<file path="src/rtl/current_switch_sequencer_if.sv">
// Request/status bundle between control logic and the current switch sequencer.
interface current_switch_sequencer_if #(
  parameter int N_ARRAY = 47,
  parameter int CODE_W  = 6
);
  logic [CODE_W-1:0]  code_in;
  logic               code_valid;
  logic               code_ready;
  logic               abort;
  logic [N_ARRAY-1:0] ctrl;
  logic [CODE_W-1:0]  cur_code;
  logic               busy;
  logic               done;
  logic               sat;

  modport master (
    output code_in, code_valid, abort,
    input  code_ready, ctrl, cur_code, busy, done, sat
  );

  modport slave (
    input  code_in, code_valid, abort,
    output code_ready, ctrl, cur_code, busy, done, sat
  );
endinterface

</file>
<file path="src/rtl/current_switch_sequencer.sv">
// Ramps a thermometer current switch array one cell per STEP_CYCLES toward a requested count.
// Optional macro CSS_DWA_EN selects data-weighted rotation of the on-cell window.
module current_switch_sequencer #(
  parameter int N_ARRAY     = 47,
  parameter int CODE_W      = 6,
  parameter int STEP_CYCLES = 10
) (
  input  logic                        clk,
  input  logic                        rst,
  current_switch_sequencer_if.slave   bus
);

  typedef enum logic [1:0] {S_IDLE, S_RAMP, S_SETTLE} state_t;

  localparam int                CNT_W    = (STEP_CYCLES > 1) ? $clog2(STEP_CYCLES) : 1;
  localparam logic [CODE_W-1:0] FULL     = CODE_W'(N_ARRAY);
  localparam logic [CNT_W-1:0]  CNT_LAST = CNT_W'(STEP_CYCLES - 1);

  state_t             r_state;
  logic [CNT_W-1:0]   r_cnt;
  logic [CODE_W-1:0]  r_target;
  logic [CODE_W-1:0]  r_cur;
  logic [N_ARRAY-1:0] r_ctrl;
  logic               r_busy;
  logic               r_done;
  logic               r_sat;

  logic [CODE_W-1:0]  w_ptr;
  logic [CODE_W-1:0]  w_req;
  logic               w_up;
  logic [CODE_W-1:0]  w_idx;
  logic [CODE_W-1:0]  w_next_cur;
  logic [N_ARRAY-1:0] w_mask;

  function automatic logic [CODE_W-1:0] sat_code(input logic [CODE_W-1:0] c);
    return (c > FULL) ? FULL : c;
  endfunction

  // Reduce a sum of two in-range cell indices back into 0..N_ARRAY-1.
  function automatic logic [CODE_W-1:0] wrap_idx(input logic [CODE_W:0] s);
    return (s >= (CODE_W+1)'(N_ARRAY)) ? CODE_W'(s - (CODE_W+1)'(N_ARRAY)) : CODE_W'(s);
  endfunction

`ifdef CSS_DWA_EN
  logic [CODE_W-1:0] r_ptr;
  assign w_ptr = r_ptr;
  always_ff @(posedge clk) begin
    if (rst)
      r_ptr <= '0;
    else if (r_state == S_RAMP && !bus.abort && r_cnt == CNT_LAST && !w_up)
      r_ptr <= wrap_idx({1'b0, r_ptr} + (CODE_W+1)'(1));
  end
  // Down steps retire the oldest cell of the circular window.
  assign w_idx = w_up ? wrap_idx({1'b0, w_ptr} + {1'b0, r_cur}) : w_ptr;
`else
  assign w_ptr = '0;
  assign w_idx = w_up ? wrap_idx({1'b0, w_ptr} + {1'b0, r_cur}) : (r_cur - CODE_W'(1));
`endif

  assign w_req      = sat_code(bus.code_in);
  assign w_up       = (r_target > r_cur);
  assign w_next_cur = w_up ? (r_cur + CODE_W'(1)) : (r_cur - CODE_W'(1));
  assign w_mask     = N_ARRAY'(1) << w_idx;

  always_ff @(posedge clk) begin
    if (rst) begin
      r_state  <= S_IDLE;
      r_cnt    <= '0;
      r_target <= '0;
      r_cur    <= '0;
      r_ctrl   <= '0;
      r_busy   <= 1'b0;
      r_done   <= 1'b0;
      r_sat    <= 1'b0;
    end else begin
      r_done <= 1'b0;
      case (r_state)
        S_IDLE: begin
          if (bus.code_valid) begin
            r_target <= w_req;
            r_sat    <= (bus.code_in > FULL);
            r_cnt    <= '0;
            r_busy   <= 1'b1;
            r_state  <= (w_req != r_cur) ? S_RAMP : S_SETTLE;
          end
        end
        S_RAMP: begin
          if (bus.abort) begin
            r_state <= S_IDLE;
            r_cnt   <= '0;
            r_busy  <= 1'b0;
          end else if (r_cnt == CNT_LAST) begin
            r_cnt  <= '0;
            r_cur  <= w_next_cur;
            r_ctrl <= w_up ? (r_ctrl | w_mask) : (r_ctrl & ~w_mask);
            if (w_next_cur == r_target)
              r_state <= S_SETTLE;
          end else begin
            r_cnt <= r_cnt + CNT_W'(1);
          end
        end
        S_SETTLE: begin
          if (bus.abort) begin
            r_state <= S_IDLE;
            r_cnt   <= '0;
            r_busy  <= 1'b0;
          end else if (r_cnt == CNT_LAST) begin
            r_state <= S_IDLE;
            r_cnt   <= '0;
            r_busy  <= 1'b0;
            r_done  <= 1'b1;
          end else begin
            r_cnt <= r_cnt + CNT_W'(1);
          end
        end
        default: begin
          r_state <= S_IDLE;
          r_busy  <= 1'b0;
        end
      endcase
    end
  end

  assign bus.code_ready = (r_state == S_IDLE) && !rst;
  assign bus.ctrl       = r_ctrl;
  assign bus.cur_code   = r_cur;
  assign bus.busy       = r_busy;
  assign bus.done       = r_done;
  assign bus.sat        = r_sat;

endmodule
</file>
<file path="src/flat_wrapper.sv">
// flat-port wrapper written by rule: the top's interface ports become plain ports
module current_switch_sequencer_flat 
#(
  parameter int N_ARRAY     = 47,
  parameter int CODE_W      = 6,
  parameter int STEP_CYCLES = 10
)
  (clk, rst, bus_code_in, bus_code_valid, bus_abort, bus_code_ready, bus_ctrl, bus_cur_code, bus_busy, bus_done, bus_sat);
  current_switch_sequencer_if #(.N_ARRAY(N_ARRAY), .CODE_W(CODE_W)) bus_i ();
  input  logic clk;
  input  logic rst;
  input wire logic [$bits(bus_i.code_in)-1:0] bus_code_in;
  input wire logic [$bits(bus_i.code_valid)-1:0] bus_code_valid;
  input wire logic [$bits(bus_i.abort)-1:0] bus_abort;
  output wire logic [$bits(bus_i.code_ready)-1:0] bus_code_ready;
  output wire logic [$bits(bus_i.ctrl)-1:0] bus_ctrl;
  output wire logic [$bits(bus_i.cur_code)-1:0] bus_cur_code;
  output wire logic [$bits(bus_i.busy)-1:0] bus_busy;
  output wire logic [$bits(bus_i.done)-1:0] bus_done;
  output wire logic [$bits(bus_i.sat)-1:0] bus_sat;
  assign bus_i.code_in = bus_code_in;
  assign bus_i.code_valid = bus_code_valid;
  assign bus_i.abort = bus_abort;
  assign bus_code_ready = bus_i.code_ready;
  assign bus_ctrl = bus_i.ctrl;
  assign bus_cur_code = bus_i.cur_code;
  assign bus_busy = bus_i.busy;
  assign bus_done = bus_i.done;
  assign bus_sat = bus_i.sat;
  current_switch_sequencer #(.N_ARRAY(N_ARRAY), .CODE_W(CODE_W), .STEP_CYCLES(STEP_CYCLES)) u_core (.clk(clk), .rst(rst), .bus(bus_i));
endmodule
</file>
<file path="config.mk">
export PLATFORM = ihp-sg13g2
export DESIGN_NAME = current_switch_sequencer_flat
export DESIGN_NICKNAME = d
export VERILOG_FILES = /design/src/rtl/current_switch_sequencer_if.sv /design/src/rtl/current_switch_sequencer.sv /design/src/flat_wrapper.sv
export SDC_FILE = /design/constraint.sdc
export NUM_CORES = 1
export LEC_CHECK = 0
export ABC_CLOCK_PERIOD_IN_PS = 2490
export BUFFER_PORTS_ARGS = -buffer_cell sg13g2_buf_2
export CAP_MARGIN = 20
export CORE_MARGIN = 30
export CORE_UTILIZATION = 45
export DETAILED_ROUTE_END_ITERATION = 12
export GPL_TIMING_DRIVEN = 0
export PLACE_DENSITY = 0.62
export SLEW_MARGIN = 20
export SYNTH_ARGS = -nofsm -noshare
export SYNTH_HDL_FRONTEND = slang
export SYNTH_SLANG_ARGS = --single-unit
</file>
<file path="constraint.sdc">
create_clock -name clk -period 2.49 [get_ports clk]
set_clock_uncertainty 0.15 [all_clocks]
set_input_delay 0.498 -clock clk [delete_from_list [all_inputs] [get_ports clk]]
set_output_delay 0.498 -clock clk [all_outputs]
set_load 0.01 [all_outputs]
</file>
<file path="ihp-sg13g2_excerpts/config.mk">
# Some lines of ihp-sg13g2/config.mk
# The design's config.mk overrides what is set with ?=.
export DONT_USE_CELLS += \
sg13g2_lgcp_1 \
sg13g2_sighold \
sg13g2_slgcp_1 \
sg13g2_dfrbp_2
export CORE_MARGIN ?= 17.5
export PLACE_DENSITY ?= 0.65
export MIN_ROUTING_LAYER    ?= Metal2
export MAX_ROUTING_LAYER    ?= Metal5
</file>
<file path="ihp-sg13g2_excerpts/tech.lef">
# Some lines of ihp-sg13g2/lef/sg13g2_tech.lef
LAYER Metal1
  TYPE ROUTING ;
  DIRECTION HORIZONTAL ;
  PITCH 0.42 ;
  WIDTH 0.16 ;
END Metal1
LAYER Metal2
  TYPE ROUTING ;
  DIRECTION VERTICAL ;
  PITCH 0.48 ;
  WIDTH 0.20 ;
END Metal2
LAYER Metal3
  TYPE ROUTING ;
  DIRECTION HORIZONTAL ;
  PITCH 0.42 ;
  WIDTH 0.20 ;
END Metal3
LAYER Metal4
  TYPE ROUTING ;
  DIRECTION VERTICAL ;
  PITCH 0.48 ;
  WIDTH 0.20 ;
END Metal4
LAYER Metal5
  TYPE ROUTING ;
  DIRECTION HORIZONTAL ;
  PITCH 0.42 ;
  WIDTH 0.20 ;
END Metal5
# Some lines of ihp-sg13g2/lef/sg13g2_stdcell.lef
SITE CoreSite
  CLASS CORE ;
  SIZE 0.48 BY 3.78 ;
END CoreSite
</file>
<file path="ihp-sg13g2_excerpts/setRC.tcl">
# Some lines of ihp-sg13g2/setRC.tcl
# kohm/um and pF/um, for estimates until the routed wires are extracted.
set_layer_rc -layer Metal2 -resistance 2.53519E-03 -capacitance 1.69121E-04
set_layer_rc -layer Metal3 -resistance 1.54329E-03 -capacitance 1.82832E-04
set_layer_rc -layer Metal4 -resistance 6.31424E-04 -capacitance 1.66454E-04
set_layer_rc -layer Metal5 -resistance 6.84051E-04 -capacitance 8.57431E-05
set_wire_rc -signal -resistance 2.07259E-03 -capacitance 1.73072E-04
set_wire_rc -clock -resistance 2.48603E-03 -capacitance 1.44812E-04
</file>
<file path="ihp-sg13g2_excerpts/cells.lib">
/* Excerpt of the cell library that the flow read, with its values unchanged. Cells: for some kinds
   of gate, the type with the most instances after synthesis (run 1). Some cells of the worst setup
   path after layout (run 1) are included. Some of that path's arcs have their delay table, with
   only the index points near the path's slews and loads. Where several tables fit an arc's edges,
   the slowest sets its delay; tables that set no delay on this path are left out. Everything else
   is left out. */
/* ihp-sg13g2/lib/sg13g2_stdcell_typ_1p20V_25C.lib */
library (sg13g2_stdcell_typ_1p20V_25C) {
  delay_model : table_lookup;
  capacitive_load_unit (1,pf);
  leakage_power_unit : "1pW";
  time_unit : "1ns";
  voltage_unit : "1V";
  nom_temperature : 25;
  nom_voltage : 1.2;
  operating_conditions (sg13g2_stdcell_typ_1p20V_25C) {
    process : 1;
    temperature : 25;
    voltage : 1.2;
  }
  lu_table_template (TIMING_DELAY_7x7ds1) {
    variable_1 : input_net_transition;
    variable_2 : total_output_net_capacitance;
  }
  cell (sg13g2_a21oi_1) {
    area : 9.072;
    pin (Y) {
      direction : "output";
      function : "!((A1*A2)+B1)";
      timing () {
        related_pin : "A2";
        timing_sense : negative_unate;
        timing_type : combinational;
        cell_rise (TIMING_DELAY_7x7ds1) {
          index_1 ("0.0186, 0.0966");
          index_2 ("0.001, 0.0234");
          values ( \
            "0.0549455, 0.186451", \
            "0.0831245, 0.219637" \
          );
        }
      }
    }
    pin (A1) {
      direction : "input";
      capacitance : 0.00301392;
    }
    pin (A2) {
      direction : "input";
      capacitance : 0.00304949;
    }
    pin (B1) {
      direction : "input";
      capacitance : 0.00287829;
    }
  }
  cell (sg13g2_buf_4) {
    area : 14.5152;
    pin (X) {
      direction : "output";
      function : "A";
      timing () {
        related_pin : "A";
        timing_sense : positive_unate;
        timing_type : combinational;
        cell_fall (TIMING_DELAY_7x7ds1) {
          index_1 ("0.0186, 0.0966, 0.174");
          index_2 ("0.001, 0.0936, 0.156");
          values ( \
            "0.0624446, 0.126646, 0.162059", \
            "0.0998451, 0.165055, 0.200625", \
            "0.124525, 0.191821, 0.227359" \
          );
        }
      }
    }
    pin (A) {
      direction : "input";
      capacitance : 0.00370215;
    }
  }
  cell (sg13g2_dfrbpq_1) {
    area : 48.9888;
    cell_leakage_power : 510.516;
    pin (Q) {
      direction : "output";
      function : "IQ";
      timing () {
        related_pin : "CLK";
        timing_sense : non_unate;
        timing_type : rising_edge;
        cell_fall (TIMING_DELAY_7x7ds1) {
          index_1 ("0.0186, 0.0966");
          index_2 ("0.001, 0.0234");
          values ( \
            "0.154285, 0.209118", \
            "0.191894, 0.246853" \
          );
        }
      }
    }
    pin (CLK) {
      direction : "input";
      capacitance : 0.00276968;
    }
    pin (D) {
      direction : "input";
      capacitance : 0.00141962;
    }
    pin (RESET_B) {
      direction : "input";
      capacitance : 0.00508666;
    }
    ff (IQ,IQN) {
      clear : "RESET_B'";
      clocked_on : "CLK";
      next_state : "D";
    }
  }
  cell (sg13g2_mux2_1) {
    area : 18.144;
    cell_leakage_power : 246.339;
    pin (X) {
      direction : "output";
      function : "(!S*A0)+(S*A1)";
      timing () {
        related_pin : "S";
        timing_sense : negative_unate;
        timing_type : combinational;
        when : "(A0 * !A1)";
        cell_rise (TIMING_DELAY_7x7ds1) {
          index_1 ("0.0966, 0.174");
          index_2 ("0.001, 0.0234");
          values ( \
            "0.148863, 0.218209", \
            "0.169573, 0.238893" \
          );
        }
      }
    }
    pin (A0) {
      direction : "input";
      capacitance : 0.00278055;
    }
    pin (A1) {
      direction : "input";
      capacitance : 0.00288461;
    }
    pin (S) {
      direction : "input";
      capacitance : 0.00505031;
    }
  }
  cell (sg13g2_nand2_1) {
    area : 7.2576;
    cell_leakage_power : 81.2456;
    pin (Y) {
      direction : "output";
      function : "!(A*B)";
    }
    pin (A) {
      direction : "input";
      capacitance : 0.00288593;
    }
    pin (B) {
      direction : "input";
      capacitance : 0.00297812;
    }
  }
  cell (sg13g2_nor2b_1) {
    area : 9.072;
    cell_leakage_power : 130.258;
    pin (Y) {
      direction : "output";
      function : "!(A+!B_N)";
      timing () {
        related_pin : "B_N";
        timing_sense : positive_unate;
        timing_type : combinational;
        cell_fall (TIMING_DELAY_7x7ds1) {
          index_1 ("0.0186, 0.0966, 0.174");
          index_2 ("0.001, 0.0234");
          values ( \
            "0.0589287, 0.112919", \
            "0.0923238, 0.147495", \
            "0.113054, 0.169206" \
          );
        }
      }
    }
    pin (A) {
      direction : "input";
      capacitance : 0.00292348;
    }
    pin (B_N) {
      direction : "input";
      capacitance : 0.00226593;
    }
  }
  cell (sg13g2_o21ai_1) {
    area : 9.072;
    pin (Y) {
      direction : "output";
      function : "!((A1+A2)*B1)";
      timing () {
        related_pin : "A2";
        timing_sense : negative_unate;
        timing_type : combinational;
        cell_rise (TIMING_DELAY_7x7ds1) {
          index_1 ("0.0186, 0.0966");
          index_2 ("0.001, 0.0234");
          values ( \
            "0.0584838, 0.216364", \
            "0.0878974, 0.251992" \
          );
        }
      }
    }
    pin (A1) {
      direction : "input";
      capacitance : 0.00337155;
    }
    pin (A2) {
      direction : "input";
      capacitance : 0.0033406;
    }
    pin (B1) {
      direction : "input";
      capacitance : 0.00320963;
    }
  }
}
</file>
* Use of the excerpt's cells after synthesis (run 1)
Instances and area:
- dfrbpq_1 | number 68, total area 3331.2 um2
- nor2b_1 | number 52, total area 471.7 um2
- mux2_1 | number 46, total area 834.6 um2
- nand2_1 | number 44, total area 319.3 um2
- a21oi_1 | number 38, total area 344.7 um2
- o21ai_1 | number 17, total area 154.2 um2
- buf_4 | number 3, total area 43.5 um2
- types not in the excerpt (26) | number 225, total area 2171.5 um2
- total | number 493, total area 7671.0 um2

* Slew, load and delay along the final worst setup path (run 1)
With extracted wires. A load is pins plus wire; the timer also models wire resistance, so a delay can differ from the table's value at that load.
Launch: path kind flip-flop to flip-flop, clock arrival at the launching flip-flop 0.3356 ns
Arc by arc:
- dfrbpq_1 | timing arc CLK to Q, edges rise to fall, wire delay to the input 0.0000 ns, input slew 0.0353 ns, output load 0.0079 pF, cell delay 0.1792 ns
- buf_4 | timing arc A to X, edges fall to fall, wire delay to the input 0.0001 ns, input slew 0.0332 ns, output load 0.0156 pF, cell delay 0.0796 ns
- buf_2 | timing arc A to X, edges fall to fall, wire delay to the input 0.0001 ns, input slew 0.0268 ns, output load 0.0482 pF, cell delay 0.1274 ns
- nor2b_1 | timing arc B_N to Y, edges fall to fall, wire delay to the input 0.0009 ns, input slew 0.0829 ns, output load 0.0108 pF, cell delay 0.1104 ns
- a21oi_1 | timing arc A2 to Y, edges fall to rise, wire delay to the input 0.0000 ns, input slew 0.0496 ns, output load 0.0112 pF, cell delay 0.1266 ns
- a21oi_1 | timing arc B1 to Y, edges rise to fall, wire delay to the input 0.0001 ns, input slew 0.1166 ns, output load 0.0101 pF, cell delay 0.0805 ns
- nor4_2 | timing arc B to Y, edges fall to rise, wire delay to the input 0.0001 ns, input slew 0.0960 ns, output load 0.0047 pF, cell delay 0.1540 ns
- buf_2 | timing arc A to X, edges rise to rise, wire delay to the input 0.0000 ns, input slew 0.1091 ns, output load 0.0326 pF, cell delay 0.1462 ns
- mux2_1 | timing arc S to X, edges rise to fall, wire delay to the input 0.0009 ns, input slew 0.0771 ns, output load 0.0169 pF, cell delay 0.2103 ns
- o21ai_1 | timing arc A2 to Y, edges fall to rise, wire delay to the input 0.0001 ns, input slew 0.0769 ns, output load 0.0040 pF, cell delay 0.1020 ns
- buf_1 | timing arc A to X, edges rise to rise, wire delay to the input 0.0000 ns, input slew 0.0834 ns, output load 0.0308 pF, cell delay 0.1636 ns
- buf_2 | timing arc A to X, edges rise to rise, wire delay to the input 0.0010 ns, input slew 0.1315 ns, output load 0.0170 pF, cell delay 0.1293 ns
- buf_1 | timing arc A to X, edges rise to rise, wire delay to the input 0.0002 ns, input slew 0.0482 ns, output load 0.0362 pF, cell delay 0.1634 ns
- nand3_1 | timing arc A to Y, edges rise to fall, wire delay to the input 0.0005 ns, input slew 0.1528 ns, output load 0.0084 pF, cell delay 0.1347 ns
- mux2_1 | timing arc S to X, edges fall to rise, wire delay to the input 0.0001 ns, input slew 0.1086 ns, output load 0.0017 pF, cell delay 0.1542 ns
At the end point: arrival 2.4012 ns, data required time 2.5588 ns, slack 0.1576 ns

==> impl_metrics.csv, run 1 <==
group,metric,value,unit
cells_and_area,antennaDiodeCount,0,
drt,routedWlPerCell,26.05,um
timing,fin_crit_sh,93.67,%
power_and_ir_drop,p_seq_share,57.0,%
synthesis,synth_ff_type,"dfrbpq_1",
clock_network,cts_sinks,68,
power_and_ir_drop,sw_frac_of_total,20.27,%
synthesis,ys_top_cells_by_area,"dfrbpq_1, mux2_1, nor2b_1, a21oi_1, nand2_1",
synthesis,synth.top_cell.area_share,43.43,%
synthesis,yosys_warnings,1,
global_routing,grt_pass1_vias,4000,
power_and_ir_drop,leakagePower,490.9,nW
power_and_ir_drop,intPower,2.113,mW
setup_path,cp.required,2.56,ns
drt,avgViaCountPerCell,5.793,
place,gp_congestion,0.5155,
synthesis,yosys.cell_count.top_type,"dfrbpq_1",
setup_path,critPathLaunch,"u_core.bus.cur_code[3]$_SDFFE_PP0P_",
setup_path,worstSetupEndpointType,"register",
drt,wirelength,17900,um
timing,rsz0062_at_grt,"false",
cells_and_area,seq_area,0.003331,mm^2
synthesis,ys_top_cells_by_count,"dfrbpq_1, nor2b_1, mux2_1",
clock_network,root_buffer,"buf_4",
floorplanning,die_y,190.6,um
floorplanning,io_pins,67,
clock_network,tritoncts,"built",
timing,fin_crit,2.332,ns
global_routing,use_metal3,10.23,%
setup_path,worstPathMaxFanout,8,
cells_and_area,area_delta_synth_final,23.34,%
global_routing,metal2_usage,17.13,%
clock_network,htreeDepth,4,
floorplanning,dieArea,0.03632,mm^2
place,hpwl,14270,um
global_routing,antenna_found_initial,0,
synthesis,syn_avg_cell_area,15.56,um^2
clock_network,clock_latency,0.34,ns
timing,maxSlewViolCount,0,
power_and_ir_drop,p_total,2.650,mW
run_status,status,"complete, but fails checks",
drt,vias,3980,
clock_network,cts-buffers-inserted,17,
setup_path,worstSetupEndpoint,"u_core.bus.ctrl[34]$_SDFFE_PP0P_",
synthesis,synth_area,0.007671,mm^2
place,io_buffers,65,
setup_path,rr_worst_depth,14,
run_status,violations,"max-fanout violations",
timing,worst_slew_pin_slew,0.3070,ns
drt,drt-initial-drc-count,209,
floorplanning,taps,0,
drt,drtPass1Iterations,4,
timing,fanout_violations,1,
timing,fin_setup_tns,0,ns
floorplanning,core_area,0.01672,mm^2
clock_network,clk_pin_slew_worst_paths,0.04,ns
synthesis,syn_inst,493,
timing,relSlewSlack,87.76,%
synthesis,synth-seq-cells,68,
drt,drc,0,
setup_path,critPathKind,"reg -> reg",
power_and_ir_drop,p_clk_share,31.5,%
floorplanning,die_w,190.6,um
setup_path,reg2reg_slack,0.16,ns
setup_path,worstPathArrival,2.40,ns
setup_path,start_kind,"register",
floorplanning,rows,34,
timing,finalHoldViolations,0,
timing,max_freq,0.4287,GHz
synthesis,synth_seq_area_share,43.43,%
global_routing,grt_pass1_wl,27170,um
global_routing,grt_max_degree,17,
clock_network,clockBufferDepth,2,
cells_and_area,final_nets,687,
global_routing,globalRouteTotalUtil,6.648,%
synthesis,ys_types,33,
job,drv_cap,0,
power_and_ir_drop,comb_power_share,11.5,%
setup_path,r2r_end,"u_core.bus.ctrl[34]$_SDFFE_PP0P_",
cells_and_area,multi_input_area,0.003881,mm^2
synthesis,yosys.area.top_type,"dfrbpq_1",
floorplanning,start_util,45.89,%
power_and_ir_drop,power.switching,537.1,uW
drt,postRouteAntennaNets,0,
global_routing,globalRouteOverflowTotal,0,
worst_hold_path,hold_class,"reg -> reg",
global_routing,grt.metal4_usage,0,%
global_routing,busiest_layer,"Metal2",
setup_path,r2r-start,"u_core.bus.cur_code[3]$_SDFFE_PP0P_",
timing,setup_viol,0,
power_and_ir_drop,p_per_area,280.1,mW/mm^2
cells_and_area,layout-drive-gt1-share,15.28,%
power_and_ir_drop,vdd_drop_max,3.610,mV
cells_and_area,num-fill-cells,969,
cells in the final DEF, fill, tap and decap left out, drive strengths merged:
cell type  count
nand2         44
mux2          46
nand2b         8
a21oi         39
nor3          19
or2            3
nor4           4
xor2           5
and2           4
nor2          38
a221oi         4
nor2b         52
inv           24
tiehi         68
dfrbpq        68
and3           5
or3            1
buf          158
o21ai         17
nand3         34
nand4         17
a21o           4
nand3b         2
a22oi          8
or4            2
xnor2         13
stage by stage:
| step | cell area, um^2 | util, % | hold slack (ns) | instances | setup WS, ns |
|---|---|---|---|---|---|
| detailed placement | 8965 | 53.62 | 0.1258 | 655 | 0.006253 |
| finish | 9462 | 56.60 | 0.1329 | 687 | 0.1576 |
| global route | 9462 | 56.60 | 0.1568 | 687 | 0.01488 |
| CTS | 9439 | 56.46 | 0.1352 | 686 | 0.03012 |
| floorplan | 8158 | - | 0.1369 | 560 | 0.5033 |
| global placement | 8747 | 52.32 | 0.1244 | 625 | 0.2211 |
final cells by class:
cell class	count	share of cell area, %
timing repair buffer	98	8.821
tie	68	5.216
buffer	43	4.199
sequential	68	35.21
inverter	12	0.7095
multi-input combinational	369	41.02
clock inverter	12	0.6903
clock buffer	17	4.142
registers in the layout (all words and copies together), names as in the netlist:
name                 cells
u_core.bus.ctrl         47
u_core.r_state           2
u_core.bus.sat           1
u_core.r_target          6
u_core.bus.done          1
u_core.bus.cur_code      6
u_core.bus.busy          1
u_core.r_cnt             4
worst max-delay path, stage by stage, from the launching register on:
cell and delay [ns]:
dfrbpq_1 0.18, buf_4 0.08, buf_2 0.13, nor2b_1 0.11, a21oi_1 0.13, a21oi_1 0.08, nor4_2 0.15, buf_2 0.15
mux2_1 0.21, o21ai_1 0.10, buf_1 0.16, buf_2 0.13, buf_1 0.16, nand3_1 0.13, mux2_1 0.15
timing repair:
item,CTS,global route
setup endpoints to repair,7,47
gates resized for setup,0,3
hold buffers,0,0
gates cloned,0,0
pin swaps,1,1
setup buffers,2,1
per-layer routing:
metal   vias up  wire length (um)  share of wire, %
Metal1     2062                 -                 -
Metal2     1792              9262                52
Metal3      123              7598                42
Metal4        3               999               5.6
Metal5        -                39              0.22
worst min path at each step:
stage                     depth (start not counted)  slack [ns]                                to                              from
after floorplan                                   2        0.14  u_core.bus.ctrl[15]$_SDFFE_PP0P_  u_core.bus.ctrl[15]$_SDFFE_PP0P_
after global placement                            2        0.12  u_core.bus.ctrl[31]$_SDFFE_PP0P_  u_core.bus.ctrl[31]$_SDFFE_PP0P_
after detailed placement                          2        0.13  u_core.bus.ctrl[15]$_SDFFE_PP0P_  u_core.bus.ctrl[15]$_SDFFE_PP0P_
after CTS                                         2        0.14  u_core.bus.ctrl[31]$_SDFFE_PP0P_  u_core.bus.ctrl[31]$_SDFFE_PP0P_
after global routing                              2        0.16  u_core.bus.ctrl[15]$_SDFFE_PP0P_  u_core.bus.ctrl[15]$_SDFFE_PP0P_
final                                             2        0.13  u_core.bus.ctrl[31]$_SDFFE_PP0P_  u_core.bus.ctrl[31]$_SDFFE_PP0P_
cell families (layout without fill, tap and decap cells):
logic type | count (synthesis) | in the layout | synth area share (%)
simple gates | 233 | 233 | 26.92
compound gates | 72 | 72 | 9.244
flops | 68 | 68 | 43.43
buf+inv | 55 | 182 | 6.031
mux | 46 | 46 | 10.88
xor+xnor | 18 | 18 | 3.406
other cells | 1 | 68 | 0.09461
power by group through the flow:
stage / logic [mW] / clock network (mW) / registers, mW
2_1_floorplan: 0.211 / 0 / 1.52
3_3_place_gp: 0.272 / 0 / 1.53
3_5_place_dp: 0.294 / 0 / 1.53
4_1_cts: 0.301 / 0.856 / 1.51
5_1_grt: 0.337 / 0.905 / 1.51
6_report: 0.305 / 0.835 / 1.51
Power figures use the tool's default switching activity.
==> run 2, diff against run 1 <==
==> constraint.sdc (replaced) <==
create_clock -name clk -period 2.49 [get_ports clk]
set_clock_uncertainty 0.15 [all_clocks]
set_input_delay 0.249 -clock clk [delete_from_list [all_inputs] [get_ports clk]]
set_output_delay 0.249 -clock clk [all_outputs]
set_load 0.01 [all_outputs]
==> run 2 against run 1 <==
The run still ends with max-fanout violations unresolved. Global-route usage hardly changed. Final cell count grew 0.44%. Sequential power barely moved. Utilization is 0.29 points higher. Largest cell class unchanged. Highest routed layer unchanged.
==> impl_metrics.csv, run 2 (synthesis results as in run 1) <==
group,metric,value,unit
timing,setup_viol,0,
setup_path,r2r-start,"u_core.bus.cur_code[3]$_SDFFE_PP0P_",
timing,fin_crit_sh,93.40,%
setup_path,rr_worst_depth,13,
cells_and_area,post-route-util,56.89,%
floorplanning,rows,34,
cells_and_area,layout-drive-gt1-share,15.22,%
clock_network,clk_pin_slew_worst_paths,0.04,ns
setup_path,cp.required,2.56,ns
global_routing,grt_max_degree,17,
cells_and_area,final_nets,690,
clock_network,tritoncts,"built",
global_routing,grt.metal4_usage,0,%
timing,relSlewSlack,87.85,%
setup_path,crit_family,"buffers and inverters",
global_routing,use_metal3,10.23,%
drt,avgViaCountPerCell,5.788,
setup_path,path_cells,"buf_4 -> buf_2 -> nor2b_1 -> a21oi_1 -> a21oi_1 -> or4_1 -> buf_2 -> buf_2 -> buf_1 -> a22oi_1 -> o21ai_1 -> nand3_1 -> mux2_1",
cells_and_area,layout_commonest_cell,"buf_2",
timing,worst_slew_pin_slew,0.3048,ns
cells_and_area,largest_register_ffs,47,
cells_and_area,final_cell_mix,"buf_2, dfrbpq_1, tiehi",
power_and_ir_drop,leakagePower,488.9,nW
floorplanning,dieArea,0.03632,mm^2
floorplanning,io_pins,67,
worst_hold_path,whs_path_depth,2,
setup_path,worstPathMaxFanout,8,
place,hpwl,14270,um
run_status,status,"complete, but fails checks",
place,dp.cells,655,
global_routing,grt_pass1_wl,27190,um
global_routing,metal2_usage,17.15,%
setup_path,critPathLaunch,"u_core.bus.cur_code[3]$_SDFFE_PP0P_",
cells_and_area,multi_input_area,0.003881,mm^2
run_status,violations,"max-fanout violations",
drt,postRouteAntennaNets,0,
timing,setup_ws,0.1644,ns
timing,fin_setup_tns,0,ns
setup_path,r2r_end,"u_core.bus.ctrl[32]$_SDFFE_PP0P_",
worst_hold_path,hold_class,"in -> reg",
setup_path,worstPathArrival,2.39,ns
drt,drc,0,
setup_path,cp_slowest_cell,"o21ai_1",
drt,wirelength,17940,um
power_and_ir_drop,vdd_drop_max,3.612,mV
clock_network,root_buffer,"buf_4",
job,drv_cap,0,
clock_network,clockBufferDepth,2,
global_routing,grt_pass1_vias,4007,
cells_and_area,antennaDiodeCount,0,
drt,drtPass1Iterations,4,
drt,routedWlPerCell,26.00,um
timing,maxSlewViolCount,0,
global_routing,globalRouteOverflowTotal,0,
drt,drt-initial-drc-count,227,
place,gp_congestion,0.5155,
floorplanning,taps,0,
timing,rsz0062_at_grt,"false",
setup_path,path_common_cell,"buf_2",
floorplanning,die_w,190.6,um
cells_and_area,num-fill-cells,966,
cells_and_area,final_cell_count_no_fill,690,
timing,finalHoldViolations,0,
cells_and_area,area_delta_synth_final,23.98,%
setup_path,path_buf_inv,5,
timing,fanout_violations,1,
global_routing,antenna_found_initial,0,
drt,vias,3994,
clock_network,htreeDepth,4,
floorplanning,core_area,0.01672,mm^2
clock_network,cts_sinks,68,
clock_network,cts-buffers-inserted,17,
global_routing,globalRouteTotalUtil,6.653,%
place,pre_cts_ws,0.006253,ns
global_routing,busiest_layer,"Metal2",
power_and_ir_drop,p_total,2.654,mW
setup_path,reg2reg_slack,0.16,ns
setup_path,worstSetupEndpointType,"register",
timing,fin_crit,2.326,ns
setup_path,cpPeakStageDelay,0.24,ns
cells_and_area,seq_area,0.003331,mm^2
power_and_ir_drop,p_per_area,279.1,mW/mm^2
floorplanning,die_y,190.6,um
timing,max_freq,0.4300,GHz
place,io_buffers,65,
worst_hold_path,hp-start,"bus_abort",
setup_path,critPathKind,"reg -> reg",
floorplanning,start_util,45.89,%
worst_hold_path,worstHoldEndpoint,"u_core.bus.done$_SDFF_PP0_",
setup_path,start_kind,"register",
clock_network,clock_latency,0.34,ns
## run 2: area by class of cell
type / count / share of cell area, %
buffer: 43 / 4.178
clock buffer: 17 / 4.121
clock inverter: 12 / 0.6868
inverter: 12 / 0.7058
multi-input combinational: 369 / 40.81
sequential: 68 / 35.02
tie: 68 / 5.189
timing repair buffer: 101 / 9.290
## run 2: metrics by stage
step                hold WS [ns]  area, um^2
finish                   0.01021        9511
global route             0.01559        9511
floorplan                 0.1369        8158
CTS                     0.004346        9471
global placement          0.1244        8747
detailed placement        0.1258        8965
## run 2: worst max path at each step
stage	cells past startpoint	end	slack, ns
after floorplan	11	u_core.bus.ctrl[39]$_SDFFE_PP0P_	0.50
after global placement	11	u_core.bus.ctrl[40]$_SDFFE_PP0P_	0.22
after detailed placement	13	u_core.bus.ctrl[34]$_SDFFE_PP0P_	0.006
after CTS	13	u_core.r_state[0]$_SDFFE_PP0P_	0.03
after global routing	13	u_core.bus.ctrl[32]$_SDFFE_PP0P_	0.01
final	13	u_core.bus.ctrl[32]$_SDFFE_PP0P_	0.16
## run 2: where the power goes
part / internal, mW / switching, mW
registers: 1.50 / 0.00667
logic: 0.113 / 0.196
clock network: 0.499 / 0.336
## run 2: timing repair
item | CTS | global route
resized for setup | 0 | 3
pin swaps | 1 | 1
setup endpoints to repair | 7 | 47
hold buffers | 2 | 1
setup buffers | 2 | 1
endpoints found under the hold margin | 2 | 1
## run 2: worst reg2reg max path: cells and delay by family (launching register included)
kind / cells / stage delay (ns)
flops: 1 / 0.19
compound gates: 4 / 0.63
mux: 1 / 0.15
buf+inv: 5 / 0.65
simple gates: 3 / 0.44
## run 2: metal layers
metal | wire length (um) | part of all wire [%]
Metal2 | 9471 | 53
Metal4 | 816 | 4.5
Metal5 | 77 | 0.43
Metal3 | 7576 | 42
